**config.mk**
```make
export PLATFORM = ihp-sg13g2
export DESIGN_NAME = timer_bank
export DESIGN_NICKNAME = d
export VERILOG_FILES = /design/src/rtl/timer_bank.sv
export SDC_FILE = /design/constraint.sdc
export NUM_CORES = 1
export LEC_CHECK = 0
export ABC_AREA = 1
export BUFFER_PORTS_ARGS = -buffer_cell sg13g2_buf_2
export CORE_MARGIN = 20
export CORE_UTILIZATION = 40
export DETAILED_ROUTE_END_ITERATION = 8
export SYNTH_ARGS = -nofsm -noshare
export SYNTH_HDL_FRONTEND = slang
export SYNTH_SLANG_ARGS = --single-unit
export TNS_END_PERCENT = 20
```
**constraint.sdc**
```tcl
create_clock -name clk_i -period 2.38 [get_ports clk_i]
set_clock_uncertainty 0.1 [all_clocks]
set_input_delay 0.714 -clock clk_i [delete_from_list [all_inputs] [get_ports clk_i]]
set_output_delay 0.714 -clock clk_i [all_outputs]
set_load 0.02 [all_outputs]
```
**src/rtl/timer_bank.sv**
```systemverilog
// rtl/timer_bank.sv - multi-channel down-counting timer bank with shared prescaler and interrupt aggregation
module timer_bank #(
   parameter int NUM_CH  = 4,
   parameter int CNT_W   = 32,
   parameter int PRESC_W = 8
) (
   input  logic                    clk_i,
   input  logic                    rstn_i,
   input  logic [PRESC_W-1:0]      prescale_i,
   input  logic [NUM_CH-1:0]       ch_enable_i,
   input  logic [2*NUM_CH-1:0]     ch_mode_i,
   input  logic [NUM_CH*CNT_W-1:0] ch_load_count_i,
   input  logic [NUM_CH-1:0]       irq_mask_i,
   input  logic [NUM_CH-1:0]       irq_clear_i,
   output logic [NUM_CH*CNT_W-1:0] ch_current_value_o,
   output logic [NUM_CH-1:0]       ch_done_o,
   output logic [NUM_CH-1:0]       irq_status_o,
   output logic                    interrupt_o
);

   localparam logic [1:0] MODE_FREE    = 2'b00;
   localparam logic [1:0] MODE_ONESHOT = 2'b10;

   logic [PRESC_W-1:0] presc_q, presc_d;
   logic               tick;
   logic               any_en;
   logic [NUM_CH-1:0]  en_q;
   logic [CNT_W-1:0]   cnt_q [NUM_CH];
   logic [CNT_W-1:0]   cnt_d [NUM_CH];
   logic [CNT_W-1:0]   reload_val [NUM_CH];
   logic [NUM_CH-1:0]  done_q, done_d;
   logic [NUM_CH-1:0]  stat_q, stat_d;
   logic [NUM_CH-1:0]  expire;

   // Shared prescaler: counts while any channel runs, ticks when it reaches prescale and wraps.
   // A prescale lowered below the current count lets the count run on through its natural wrap.
   always_comb begin
      any_en  = |ch_enable_i;
      tick    = 1'b0;
      presc_d = presc_q;
      if (!any_en) begin
         presc_d = '0;
      end else if (presc_q == prescale_i) begin
         tick    = 1'b1;
         presc_d = '0;
      end else begin
         presc_d = presc_q + {{(PRESC_W-1){1'b0}}, 1'b1};
      end
   end

   // Value loaded on an enable edge or expiry: all-ones for free-run, otherwise the channel's load count.
   always_comb begin
      for (int i = 0; i < NUM_CH; i++) begin
         reload_val[i] = (ch_mode_i[2*i +: 2] == MODE_FREE) ? {CNT_W{1'b1}}
                                                           : ch_load_count_i[i*CNT_W +: CNT_W];
      end
   end

   // Per-channel next state: load beats stop, stop beats tick; expiry sets status over a clear.
   always_comb begin
      expire = '0;
      done_d = done_q;
      stat_d = stat_q;
      for (int i = 0; i < NUM_CH; i++) begin
         cnt_d[i] = cnt_q[i];
         if (ch_enable_i[i] && !en_q[i]) begin
            cnt_d[i]  = reload_val[i];
            done_d[i] = 1'b0;
         end else if (!ch_enable_i[i] || done_q[i]) begin
            cnt_d[i] = cnt_q[i];
         end else if (tick) begin
            if (cnt_q[i] != '0) begin
               cnt_d[i] = cnt_q[i] - {{(CNT_W-1){1'b0}}, 1'b1};
            end else begin
               expire[i] = 1'b1;
               if (ch_mode_i[2*i +: 2] == MODE_ONESHOT) begin
                  cnt_d[i]  = '0;
                  done_d[i] = 1'b1;
               end else begin
                  cnt_d[i] = reload_val[i];
               end
            end
         end
         if (expire[i]) begin
            stat_d[i] = 1'b1;
         end else if (irq_clear_i[i]) begin
            stat_d[i] = 1'b0;
         end
      end
   end

   // State registers; reset parks counters at all-ones with everything else idle.
   always_ff @(posedge clk_i or negedge rstn_i) begin
      if (!rstn_i) begin
         presc_q <= '0;
         en_q    <= '0;
         done_q  <= '0;
         stat_q  <= '0;
         for (int i = 0; i < NUM_CH; i++) begin
            cnt_q[i] <= {CNT_W{1'b1}};
         end
      end else begin
         presc_q <= presc_d;
         en_q    <= ch_enable_i;
         done_q  <= done_d;
         stat_q  <= stat_d;
         for (int i = 0; i < NUM_CH; i++) begin
            cnt_q[i] <= cnt_d[i];
         end
      end
   end

   // Outputs come straight from registers so the interrupt line cannot glitch on counter activity.
   always_comb begin
      for (int i = 0; i < NUM_CH; i++) begin
         ch_current_value_o[i*CNT_W +: CNT_W] = cnt_q[i];
      end
      ch_done_o    = done_q;
      irq_status_o = stat_q;
      interrupt_o  = |(stat_q & irq_mask_i);
   end

endmodule

```
After elaboration in Yosys (flattened, before gate mapping). Cells that the tools add are included.

$add $sub $neg: 5. Equality and inequality tests: 13. Mux-type cells: 72. Bitwise operators: 1. Reductions and logical operators: 46.

Operators with widths (number): 2-to-1 mux 32 bit (24); nonzero test 32 bit (4); subtractor 32 x 1 -> 32 bit, second input constant (4); 2-to-1 mux 1 bit (46); nonzero test 2 bit (12); 2-to-1 mux 8 bit (2); inequality test 2 bit, second input constant (8); AND reduction 4 bit (4); adder 8 x 1 -> 8 bit, second input constant (1); equality test 2 bit, second input constant (4); equality test 8 bit (1); logical NOT 1 bit (8); logical NOT 2 bit (4); AND reduction 2 bit (4); OR reduction 4 bit (2); AND 4 bit (1); logical AND 1 bit (4); logical OR 1 bit (4).

Register bits after elaboration: 148. Input port bits: 158. Output and inout bits: 137.

Logic depth before layout (Yosys ltp). Gate-level depths: netlist of the first run.

Depth after elaboration: 7. Mapped depth: 20. Mapped depth without buffers: 20.

Worst setup path before layout of the first run. OpenSTA, ideal clock, no wires.

Path kind: register to register. Start: register cnt_q, in the netlist ch_current_value_o[35]. End: register cnt_q, in the netlist ch_current_value_o[39]. Setup time: 0.118 ns. Arrival time: 1.971 ns. Data required time: 2.162 ns. Setup slack: 0.191 ns. Cell stages (with the launch flop): 18. Path buffers: 2. Period minus slack after synthesis: 2.189 ns. Cells stage by stage: dfrbpq_1 inv_1 nor3_2 nand4_1 nor3_2 nand3_1 buf_4 nor3_2 nand3_1 nor3_2 nand3_1 nand2_2 inv_2 nor2_2 buf_8 nand2_2 nand2_2 nand2_2.

Longest elaborated chain between the ends: 5. Elaborated cells on any way between the ends: 6. Those cells by class: add/sub: 1; mux: 4; reduce/logical: 1.

RTL lines: start: declaration (RTL line 28) `logic [CNT_W-1:0] cnt_q [NUM_CH];`; start signal: indexed assignment (RTL line 100) `cnt_q[i] <= {CNT_W{1'b1}};`; start signal: indexed assignment (RTL line 108) `cnt_q[i] <= cnt_d[i];`; subtractor 32 x 1 -> 32 bit or nonzero test 32 bit (tied branches) (RTL line 73, 72); 2-to-1 mux 32 bit (*) (RTL line 72) `if (cnt_q[i] != '0) begin`; 2-to-1 mux 32 bit (*) (RTL line 71) `end else if (tick) begin`; 2-to-1 mux 32 bit (*) (RTL line 69) `end else if (!ch_enable_i[i] || done_q[i]) begin`; 2-to-1 mux 32 bit (*) (RTL line 66) `if (ch_enable_i[i] && !en_q[i]) begin`.

Mark *: on every way between the ends. The rest lies on a longest branch, timed or not. The select of a mux whose other input is x is not followed. A chain may end at the register's enable or synchronous reset.

Worst setup path after layout of the first run.
Start: register cnt_q, in the netlist ch_current_value_o[97]. End: register cnt_q, in the netlist ch_current_value_o[100].

The elaborated chain is that of the path after synthesis.

==> flow_summary.toml, run 1 <==
[outcome]
outcome = "finished, violations left"
violations = "fanout limit"

[setup_path]
reg2reg_depth = 30
critPathTopFamily = "buffers and inverters"
slowest_stage = "dfrbpq_1"
critical_path_class = "register to register"
timing.rr.end = "ch_current_value_o[100]"
critical_path.max_fanout = 2
worst-endpoint-required_ps = 2540
cpPeakStageDelay_ps = 190
crit_path_end_kind = "register"
crit_buf_inv = 22
path_common_cell = "buf_1"
start_kind = "register"
reg2reg_slack_ps = 60
worstPathArrival_ps = 2480
timing.rr.start = "ch_current_value_o[97]"

[drt]
drt_iter0_drc = 578
drc_errors = 0
routed_wl_mm = 49.2
top_layer_used = "Metal4"
wl_metal2_mm = 25.3
firstDrtPassIters = 5
drtAntennaViolNets = 0
routed_via_density = 5.35
wire_per_inst_um = 23.2
route.metal3.wl_mm = 22.9
routed-via-count = 11300
wl_metal4_um = 998

[clock_network]
htreeDepth = 5
clkLatencyLatePin_ps = 370
clockRootBuffer = "buf_8"
clock_sinks = 148
clk_path_buf_depth = 3
numCtsBuffers = 49
clkTransAtPathRegs_ps = 30
cts_tree = "built"

[finish]
fillCellCount = 2879
utilization = 0.529
layout_commonest_cell = "nand2_1"
diodes = 0
drive_gt1_frac = 0.261
area_growth_pct = 28.8
nets = 2267
most-common-layout-cells = "nand2_1 (439), buf_2 (322), inv_1 (201), buf_1 (192), dfrbpq_1 (145)"
fin_area_um2 = 25100

[floorplanning]
die_w_um = 261
coreArea_um2 = 47500
start_util = 0.411
rows = 57
dieArea_um2 = 68000
io_pins = 295
tap_cells = 0
die_y_um = 261

[worst_hold_path]
holdPathEnd = "ch_current_value_o[126]"
min_path_type = "register to register"
worstHoldPathCells = 2
min-delay-start = "ch_current_value_o[126]"

[pwr]
peakVddDrop_mv = 10.8
p_leak_nw = 1530
power_density_nw_per_um2 = 374

[global_route]
grt_antenna_before_repair = 0
grt_pass1_vias = 11400
grtUsageTotal = 0.0917
grt_max_degree = 17
overflow = 0
grt_pass1_wl_mm = 74.5

[logic_synthesis]
muxShareOfSynthArea = 0
ys_seq_area_frac = 0.372
ys.flop_type = "dfrbpq_1"
ys_seq_elements = 148
syn-num-nets = 1747
synth_xor_area_frac = 0.0514
netlist-cell-type-count = 25
synth_comb_area_leader = "simple AND/OR/NAND/NOR gates"
syn_avg_cell_area_um2 = 12.3
synth_cells = 1589
yosysWarnings = 1
synth_compound_area_frac = 0.0913
netlist_area_um2 = 19500
synthSimpleGateAreaFrac = 0.385

[job]
cap_violations = 0

[timing]
layout_min_cycle_time_ps = 2320
worst_pin_slew_ps = 357
fmax_mhz = 430
slew_headroom = 0.858
setup_viol = 0
rsz0062_at_grt = "true"
drv_slew = 0
drv_fanout = 1
hold_viol_final = 0
period_share = 0.976
hold_ws_ps = 194

[placement]
gp_congestion = 0.582
port_buffers = 294
post_dp_cell_area_um2 = 22900
dp_hpwl_mm = 39.8
synthesized netlist by cell type (10+ instances only):
library cell | instances | share of area
o21ai_1 | 83 | 0.039
buf_4 | 10 | 0.0074
nor2b_1 | 13 | 0.0060
nor2_1 | 119 | 0.044
nand2b_1 | 104 | 0.048
dfrbpq_1 | 148 | 0.37
nand4_1 | 10 | 0.0056
buf_8 | 16 | 0.019
inv_1 | 190 | 0.053
nor3_1 | 35 | 0.016
a21oi_1 | 101 | 0.047
xnor2_1 | 60 | 0.045
nor3_2 | 11 | 0.0092
nand2_1 | 453 | 0.17
nand3_1 | 46 | 0.021
nand2_2 | 96 | 0.054
nor2_2 | 11 | 0.0061
buf_1 | 42 | 0.016
what timing repair did:
item,CTS,global route
pin swaps,0,23
setup buffers,0,65
hold buffers,0,0
cloned,0,0
setup endpoints to repair,1,125
resized for setup,1,52
registers in the layout (all words and copies together) (netlist names):
name and count:
ch_current_value_o 128, en_q 4, ch_done_o 4, irq_status_o 4, presc_q 8
routing by layer:
metal | up-vias | track usage
Metal5 | - | 0
Metal1 | 6083 | -
Metal4 | 0 | 0
Metal3 | 184 | 0.158
Metal2 | 5079 | 0.214
worst max path at each step:
stage                                 startpoint                       to  slack (ps)  cells past startpoint
after CTS                 ch_current_value_o[67]   ch_current_value_o[82]          30                     15
after global placement             prescale_i[4]   ch_current_value_o[47]           7                     14
after floorplan           ch_current_value_o[35]   ch_current_value_o[39]         190                     17
final                     ch_current_value_o[97]  ch_current_value_o[100]          60                     30
after global routing      ch_current_value_o[97]  ch_current_value_o[101]        -110                     28
after detailed placement           prescale_i[5]   ch_current_value_o[47]          -9                     14
worst min-delay path, delay by kind of cell, from the launching register on:
kind | cells | cell delay (ps)
and+or+nand+nor | 2 | 80
DFF | 1 | 170
power breakdown:
part	switching [mW]	internal, mW
sequential	0.272	4.05
clock	0.922	2.01
combinational	1.27	0.877
area by class of cell:
class / instances / area, um^2 / share of cell area
Multi-Input combinational cell: 1169 / 10400 / 0.413
Sequential cell: 148 / 7260 / 0.289
Timing Repair Buffer: 542 / 4820 / 0.192
Clock buffer: 49 / 1500 / 0.0599
Inverter: 199 / 1100 / 0.0440
Clock inverter: 12 / 65.3 / 0.00260
stage by stage:
| stage | worst slack [ps] | cells | TNS [ps] | power [mW] |
|---|---|---|---|---|
| after global placement | 7.23 | 1993 | 0 | 6.43 |
| after global routing | -112 | 2119 | -1180 | 9.84 |
| after floorplan | 191 | 1589 | 0 | 5.62 |
| after detailed placement | -8.77 | 1993 | -10.6 | 6.46 |
| final | 56.9 | 2119 | 0 | 9.40 |
| after CTS | 27.3 | 2054 | 0 | 9.42 |
logic make-up after synthesis:
kind of cell              Yosys count
DFF                               148
and+or+nand+nor                   907
xor gates and xnor gates           69
buffers and inverters             272
AOI/OAI and AO/OA                 193
No activity file was read; power rests on OpenSTA's default activity.
==> run 2, diff against run 1 <==
--- a/config.mk
+++ b/config.mk
@@ -10,6 +10,7 @@
 export CORE_MARGIN = 20
 export CORE_UTILIZATION = 40
 export DETAILED_ROUTE_END_ITERATION = 8
+export RECOVER_POWER = 25
 export SYNTH_ARGS = -nofsm -noshare
 export SYNTH_HDL_FRONTEND = slang
 export SYNTH_SLANG_ARGS = --single-unit
==> run 2 against run 1 <==
The run still ends with fanout limit unresolved. Critical path depth unchanged. Sequential power about the same. First-iteration DRC count up 4.3%. Cell count unchanged. Global-route usage unchanged. Hold slack better by 2.1 ps. Sequential share of layout area about the same. Utilization down 0.073 points. Worst setup slack better by 0.68 ps. Largest cell class unchanged. Highest routed layer is now Metal5.
==> flow_summary.toml, run 2 (synthesis results as in run 1) <==
[timing]
hold_viol_final = 0
fin_setup_tns_ps = 0
setup_viol = 0
hold_ws_ps = 196
drv_slew = 0
worst_pin_slew_ps = 357
slew_headroom = 0.858
layout_min_cycle_time_ps = 2320
rsz0062_at_grt = "true"
fin_ws_ps = 57.6
drv_fanout = 1
fmax_mhz = 431
period_share = 0.976

[drt]
drtAntennaViolNets = 0
routed_wl_mm = 49.2
firstDrtPassIters = 5
drc_errors = 0
routed-via-count = 11400
routed_via_density = 5.37
drt_iter0_drc = 603
wire_per_inst_um = 23.2

[placement]
dp_hpwl_mm = 39.8
gp_congestion = 0.582
post_dp_cell_area_um2 = 22900
place_inst = 1993
port_buffers = 294
place_ws_ps = -8.77

[clock_network]
clkTransAtPathRegs_ps = 30
clk_path_buf_depth = 3
cts_tree = "built"
cts_hold_buf = 0
htreeDepth = 5
clockRootBuffer = "buf_8"
numCtsBuffers = 49
clock_sinks = 148
clkLatencyLatePin_ps = 370

[pwr]
power_mw = 9.40
p_leak_nw = 1530
power_density_nw_per_um2 = 375
peakVddDrop_mv = 10.8

[floorplanning]
coreArea_um2 = 47500
io_pins = 295
die_w_um = 261
rows = 57
die_y_um = 261
dieArea_um2 = 68000
start_util = 0.411
tap_cells = 0

[finish]
layout_commonest_cell = "nand2_1"
most-common-layout-cells = "nand2_1 (439), buf_2 (316), inv_1 (201), buf_1 (200), dfrbpq_1 (145)"
utilization = 0.528
drive_gt1_frac = 0.257
largest_reg_flops = 128
diodes = 0
area_growth_pct = 28.6
nets = 2267
fin_area_um2 = 25100
fin_cells = 2119

[outcome]
violations = "fanout limit"
outcome = "finished, violations left"

[setup_path]
start_kind = "register"
crit_path_end_kind = "register"
critical_path.max_fanout = 2
cpPeakStageDelay_ps = 190
worstPathArrival_ps = 2480
cp-startpoint = "ch_current_value_o[97]"
crit_buf_inv = 22
reg2reg_depth = 30
reg2reg_slack_ps = 60
worst-endpoint-required_ps = 2540
timing.rr.end = "ch_current_value_o[100]"
path_common_cell = "buf_1"
critPathTopFamily = "buffers and inverters"
critical_path_class = "register to register"
timing.rr.start = "ch_current_value_o[97]"
slowest_stage = "dfrbpq_1"

[global_route]
grt_pass1_wl_mm = 74.5
grt_pass1_vias = 11400
overflow = 0
grt_antenna_before_repair = 0
grtUsageTotal = 0.0917
grt_max_degree = 17

[worst_hold_path]
holdPathEnd = "ch_current_value_o[126]"
min_path_type = "register to register"
min-delay-start = "ch_current_value_o[126]"
worstHoldPathCells = 2

[job]
cap_violations = 0
-- run 2: cell count changes in the layout (fill, tap and decap cells not counted) --
| cell | change |
|---|---|
| buf_8 | -1 |
| buf_2 | -6 |
| buf_4 | -1 |
| buf_1 | +8 |
-- run 2: timing repair --
| action | CTS | global route |
|---|---|---|
| setup endpoints to repair | 1 | 125 |
| pin swaps | 0 | 23 |
| setup buffers | 0 | 65 |
| resized for setup | 1 | 52 |
-- run 2: worst min-delay path, delay by kind of cell (launching register included) --
kind,cells,cell delay [ps]
flip-flops,1,180
AND/OR/NAND/NOR,2,80
-- run 2: report_power, final --
group / switching [mW] / internal [mW]
clock: 0.919 / 2.01
combinational: 1.27 / 0.874
sequential: 0.272 / 4.05
-- run 2: layout make-up --
| type | instances | area (um^2) |
|---|---|---|
| clock inverter | 12 | 65.3 |
| sequential | 148 | 7260 |
| clock buffer | 49 | 1500 |
| fill | 2885 | 22400 |
| timing repair buffer | 542 | 4790 |
| multi-input combinational | 1169 | 10400 |
| inverter | 199 | 1100 |
-- run 2: worst max path at each step --
| stage | endpoint | cells after the start | slack (ps) |
|---|---|---|---|
| after global placement | ch_current_value_o[47] | 14 | 7 |
| after floorplan | ch_current_value_o[39] | 17 | 190 |
| after global routing | ch_current_value_o[101] | 28 | -110 |
| after CTS | ch_current_value_o[82] | 15 | 30 |
| after detailed placement | ch_current_value_o[47] | 14 | -9 |
| final | ch_current_value_o[100] | 30 | 60 |
-- run 2: routing by layer --
metal / vias to the layer above / global-route usage / routed length [um]
Metal5: - / 0 / 7
Metal4: 2 / 0 / 1080
Metal3: 215 / 0.158 / 22900
Metal2: 5076 / 0.214 / 25200
Metal1: 6082 / - / -
==> run 3, diff against run 2 <==
--- a/config.mk
+++ b/config.mk
@@ -5,12 +5,12 @@
 export SDC_FILE = /design/constraint.sdc
 export NUM_CORES = 1
 export LEC_CHECK = 0
-export ABC_AREA = 1
 export BUFFER_PORTS_ARGS = -buffer_cell sg13g2_buf_2
 export CORE_MARGIN = 20
 export CORE_UTILIZATION = 40
 export DETAILED_ROUTE_END_ITERATION = 8
 export RECOVER_POWER = 25
+export SLEW_MARGIN = 20
 export SYNTH_ARGS = -nofsm -noshare
 export SYNTH_HDL_FRONTEND = slang
 export SYNTH_SLANG_ARGS = --single-unit
==> run 3 against run 2 <==
The flow still finishes with violations (fanout limit). Non-clock buffer count fell by 93. Combinational power down 33%. Routed wire length up 7.7%. Die area shrank 4.4%. Critical path type is now input pin to register. Largest power group unchanged.
==> flow_summary.toml, run 3 <==
[worst_hold_path]
min-delay-start = "ch_current_value_o[19]"
holdPathEnd = "ch_current_value_o[19]"
min_path_type = "register to register"
worstHoldPathCells = 1

[clock_network]
cts_resized = 0
clockRootBuffer = "buf_8"
clkLatencyLatePin_ps = 380
clock_sinks = 148
htreeDepth = 5
clkTransAtPathRegs_ps = 20
cts_hold_buf = 0
numCtsBuffers = 49
clk_path_buf_depth = 3
cts_tree = "built"
cts_setup_buffers = 0

[finish]
most-common-layout-cells = "buf_2 (306), inv_1 (154), dfrbpq_1 (148), buf_1 (134), nor2_1 (118)"
nets = 1845
diodes = 0
utilization = 0.500
drive_gt1_frac = 0.227
area_growth_pct = 22.7
layout_commonest_cell = "buf_2"
largest_reg_flops = 128

[logic_synthesis]
yosys.area.top_type = "dfrbpq_1"
netlist_area_um2 = 18500
synth_top_cells_by_area = "dfrbpq_1 (39%), a221oi_1 (9.1%), nor2_1 (4.6%)"
synth.top_cells.by_count = "dfrbpq_1 (148), inv_1 (142), nor2_1 (118)"
syn_avg_cell_area_um2 = 14.3
netlist-cell-type-count = 34
synth_cells = 1293
yosysMostFrequentCell = "dfrbpq_1"
synthSimpleGateAreaFrac = 0.296
synth_compound_area_frac = 0.178
muxShareOfSynthArea = 0.00981
yosysWarnings = 1
synth_xor_area_frac = 0.0118
ys_seq_elements = 148
ys.flop_type = "dfrbpq_1"
yosysTopAreaCellShare = 0.392
ys_seq_area_frac = 0.392
syn-num-nets = 1451
synth_comb_area_leader = "simple AND/OR/NAND/NOR gates"

[pwr]
power_density_nw_per_um2 = 370
cell_internal_pwr_mw = 6.35
peakVddDrop_mv = 5.42
p_sw_mw = 2.05
swShare = 0.244
p_leak_nw = 1530
power_mw = 8.41
p_seq_frac = 0.478
p_clk_frac = 0.352
combPwrFrac = 0.170

[drt]
drc_errors = 0
drt_iter0_drc = 810
firstDrtPassIters = 5
routed-via-count = 11100
drtAntennaViolNets = 0
wire_per_inst_um = 31.2
routed_wl_mm = 53.0
routed_via_density = 6.54

[floorplanning]
start_util = 0.407
die_w_um = 255
io_pins = 295
rows = 56
tap_cells = 0
coreArea_um2 = 45400
die_y_um = 255
dieArea_um2 = 65000

[job]
cap_violations = 0

[global_route]
grt_antenna_before_repair = 0
grtUsageTotal = 0.105
metal2_usage = 0.253
top_usage_layer = "Metal2"
metal4_usage = 0.00427
grt_pass1_wl_mm = 80.0
grt_util_metal3 = 0.173
grt_max_degree = 17
overflow = 0
grt_pass1_vias = 11400

[timing]
hold_viol_final = 0
fmax_mhz = 495
drv_fanout = 1
layout_min_cycle_time_ps = 2020
drv_slew = 0
setup_viol = 0
worst_pin_slew_ps = 413
period_share = 0.850
slew_headroom = 0.835
rsz0062_at_grt = "false"

[placement]
dp_hpwl_mm = 42.6
port_buffers = 294
gp_congestion = 0.576

[setup_path]
timing.rr.end = "ch_current_value_o[78]"
worstPathArrival_ps = 2140
critical_path.cell_chain = "buf_2, xnor2_1, and4_1, buf_4, buf_1, nand3_1, a21oi_2, buf_4, buf_8, o21ai_1, a221oi_1"
worst-endpoint-required_ps = 2500
crit_path_end_kind = "register"
critical_path.max_fanout = 8
timing.rr.start = "ch_current_value_o[64]"
start_kind = "input pin"
reg2reg_depth = 7
cpPeakStageDelay_ps = 260
reg2reg_slack_ps = 420
path_common_cell = "buf_4"
critical_path_class = "input pin to register"
slowest_stage = "and4_1"

[outcome]
outcome = "finished, violations left"
violations = "fanout limit"
## run 3: changes by cell type in the layout (fill, tap and decap cells not counted), sizes merged, moves of 28 or more
cell    previous run  this run
a21oi            102        56
inv              211       154
or2                0        84
nand4             10        46
buf              591       498
xnor2             60        11
and2               0        28
nand2b           104        40
nand2            549        68
a221oi             0       116
## run 3: per-stage QoR
step / setup WS (ps) / instances / hold slack (ps) / setup TNS, ps / area [um^2]
floorplan: 286 / 1293 / 175 / 0 / 18500
global placement: 5.67 / 1636 / 187 / 0 / 21200
detailed placement: -15.6 / 1636 / 195 / -24.7 / 21200
CTS: 372 / 1697 / 206 / 0 / 22700
global route: 232 / 1697 / 220 / 0 / 22700
finish: 358 / 1697 / 208 / 0 / 22700
## run 3: cell type report
| class | count | area, um^2 |
|---|---|---|
| Fill cell | 2784 | 22700 |
| Multi-Input combinational cell | 897 | 9160 |
| Sequential cell | 148 | 7250 |
| Timing Repair Buffer | 449 | 3930 |
| Clock buffer | 49 | 1500 |
| Inverter | 142 | 773 |
| Clock inverter | 12 | 65.3 |
## run 3: power by group through the flow
stage               clock network, mW  logic (mW)  registers (mW)
global placement                    0        1.42            4.04
detailed placement                  0        1.43            4.04
CTS                              2.98        1.44            4.02
floorplan                           0       0.917            3.94
global route                     3.11        1.57            4.06
finish                           2.96        1.43            4.02
## run 3: cells by family (layout without fill, tap and decap cells)
kind of cell	Yosys count	after routing
xor gates and xnor gates	15	15
AOI/OAI and AO/OA	284	284
buffers and inverters	248	652
DFF	148	148
muxes	10	10
and+or+nand+nor	588	588
## run 3: worst max-delay path by stage
stage                   from                      end  cells after the start  slack, ps
2_1_floorplan  prescale_i[7]   ch_current_value_o[73]                     10        290
3_3_place_gp   prescale_i[6]   ch_current_value_o[85]                     10          6
3_5_place_dp   prescale_i[6]  ch_current_value_o[122]                     10        -20
4_1_cts        prescale_i[6]  ch_current_value_o[122]                     10        370
5_1_grt        prescale_i[5]  ch_current_value_o[122]                     10        230
6_report       prescale_i[6]   ch_current_value_o[23]                     11        360
## run 3: layer usage
metal | share of wire | wire length, um
Metal5 | 0.00070 | 37
Metal4 | 0.040 | 2120
Metal3 | 0.46 | 24500
Metal2 | 0.50 | 26400
## run 3: worst max-delay path, delay by kind of cell
kind                      cells  cell delay [ps]
xor gates and xnor gates      1               90
AOI/OAI and AO/OA             3              350
and+or+nand+nor               2              400
buffers and inverters         5              560
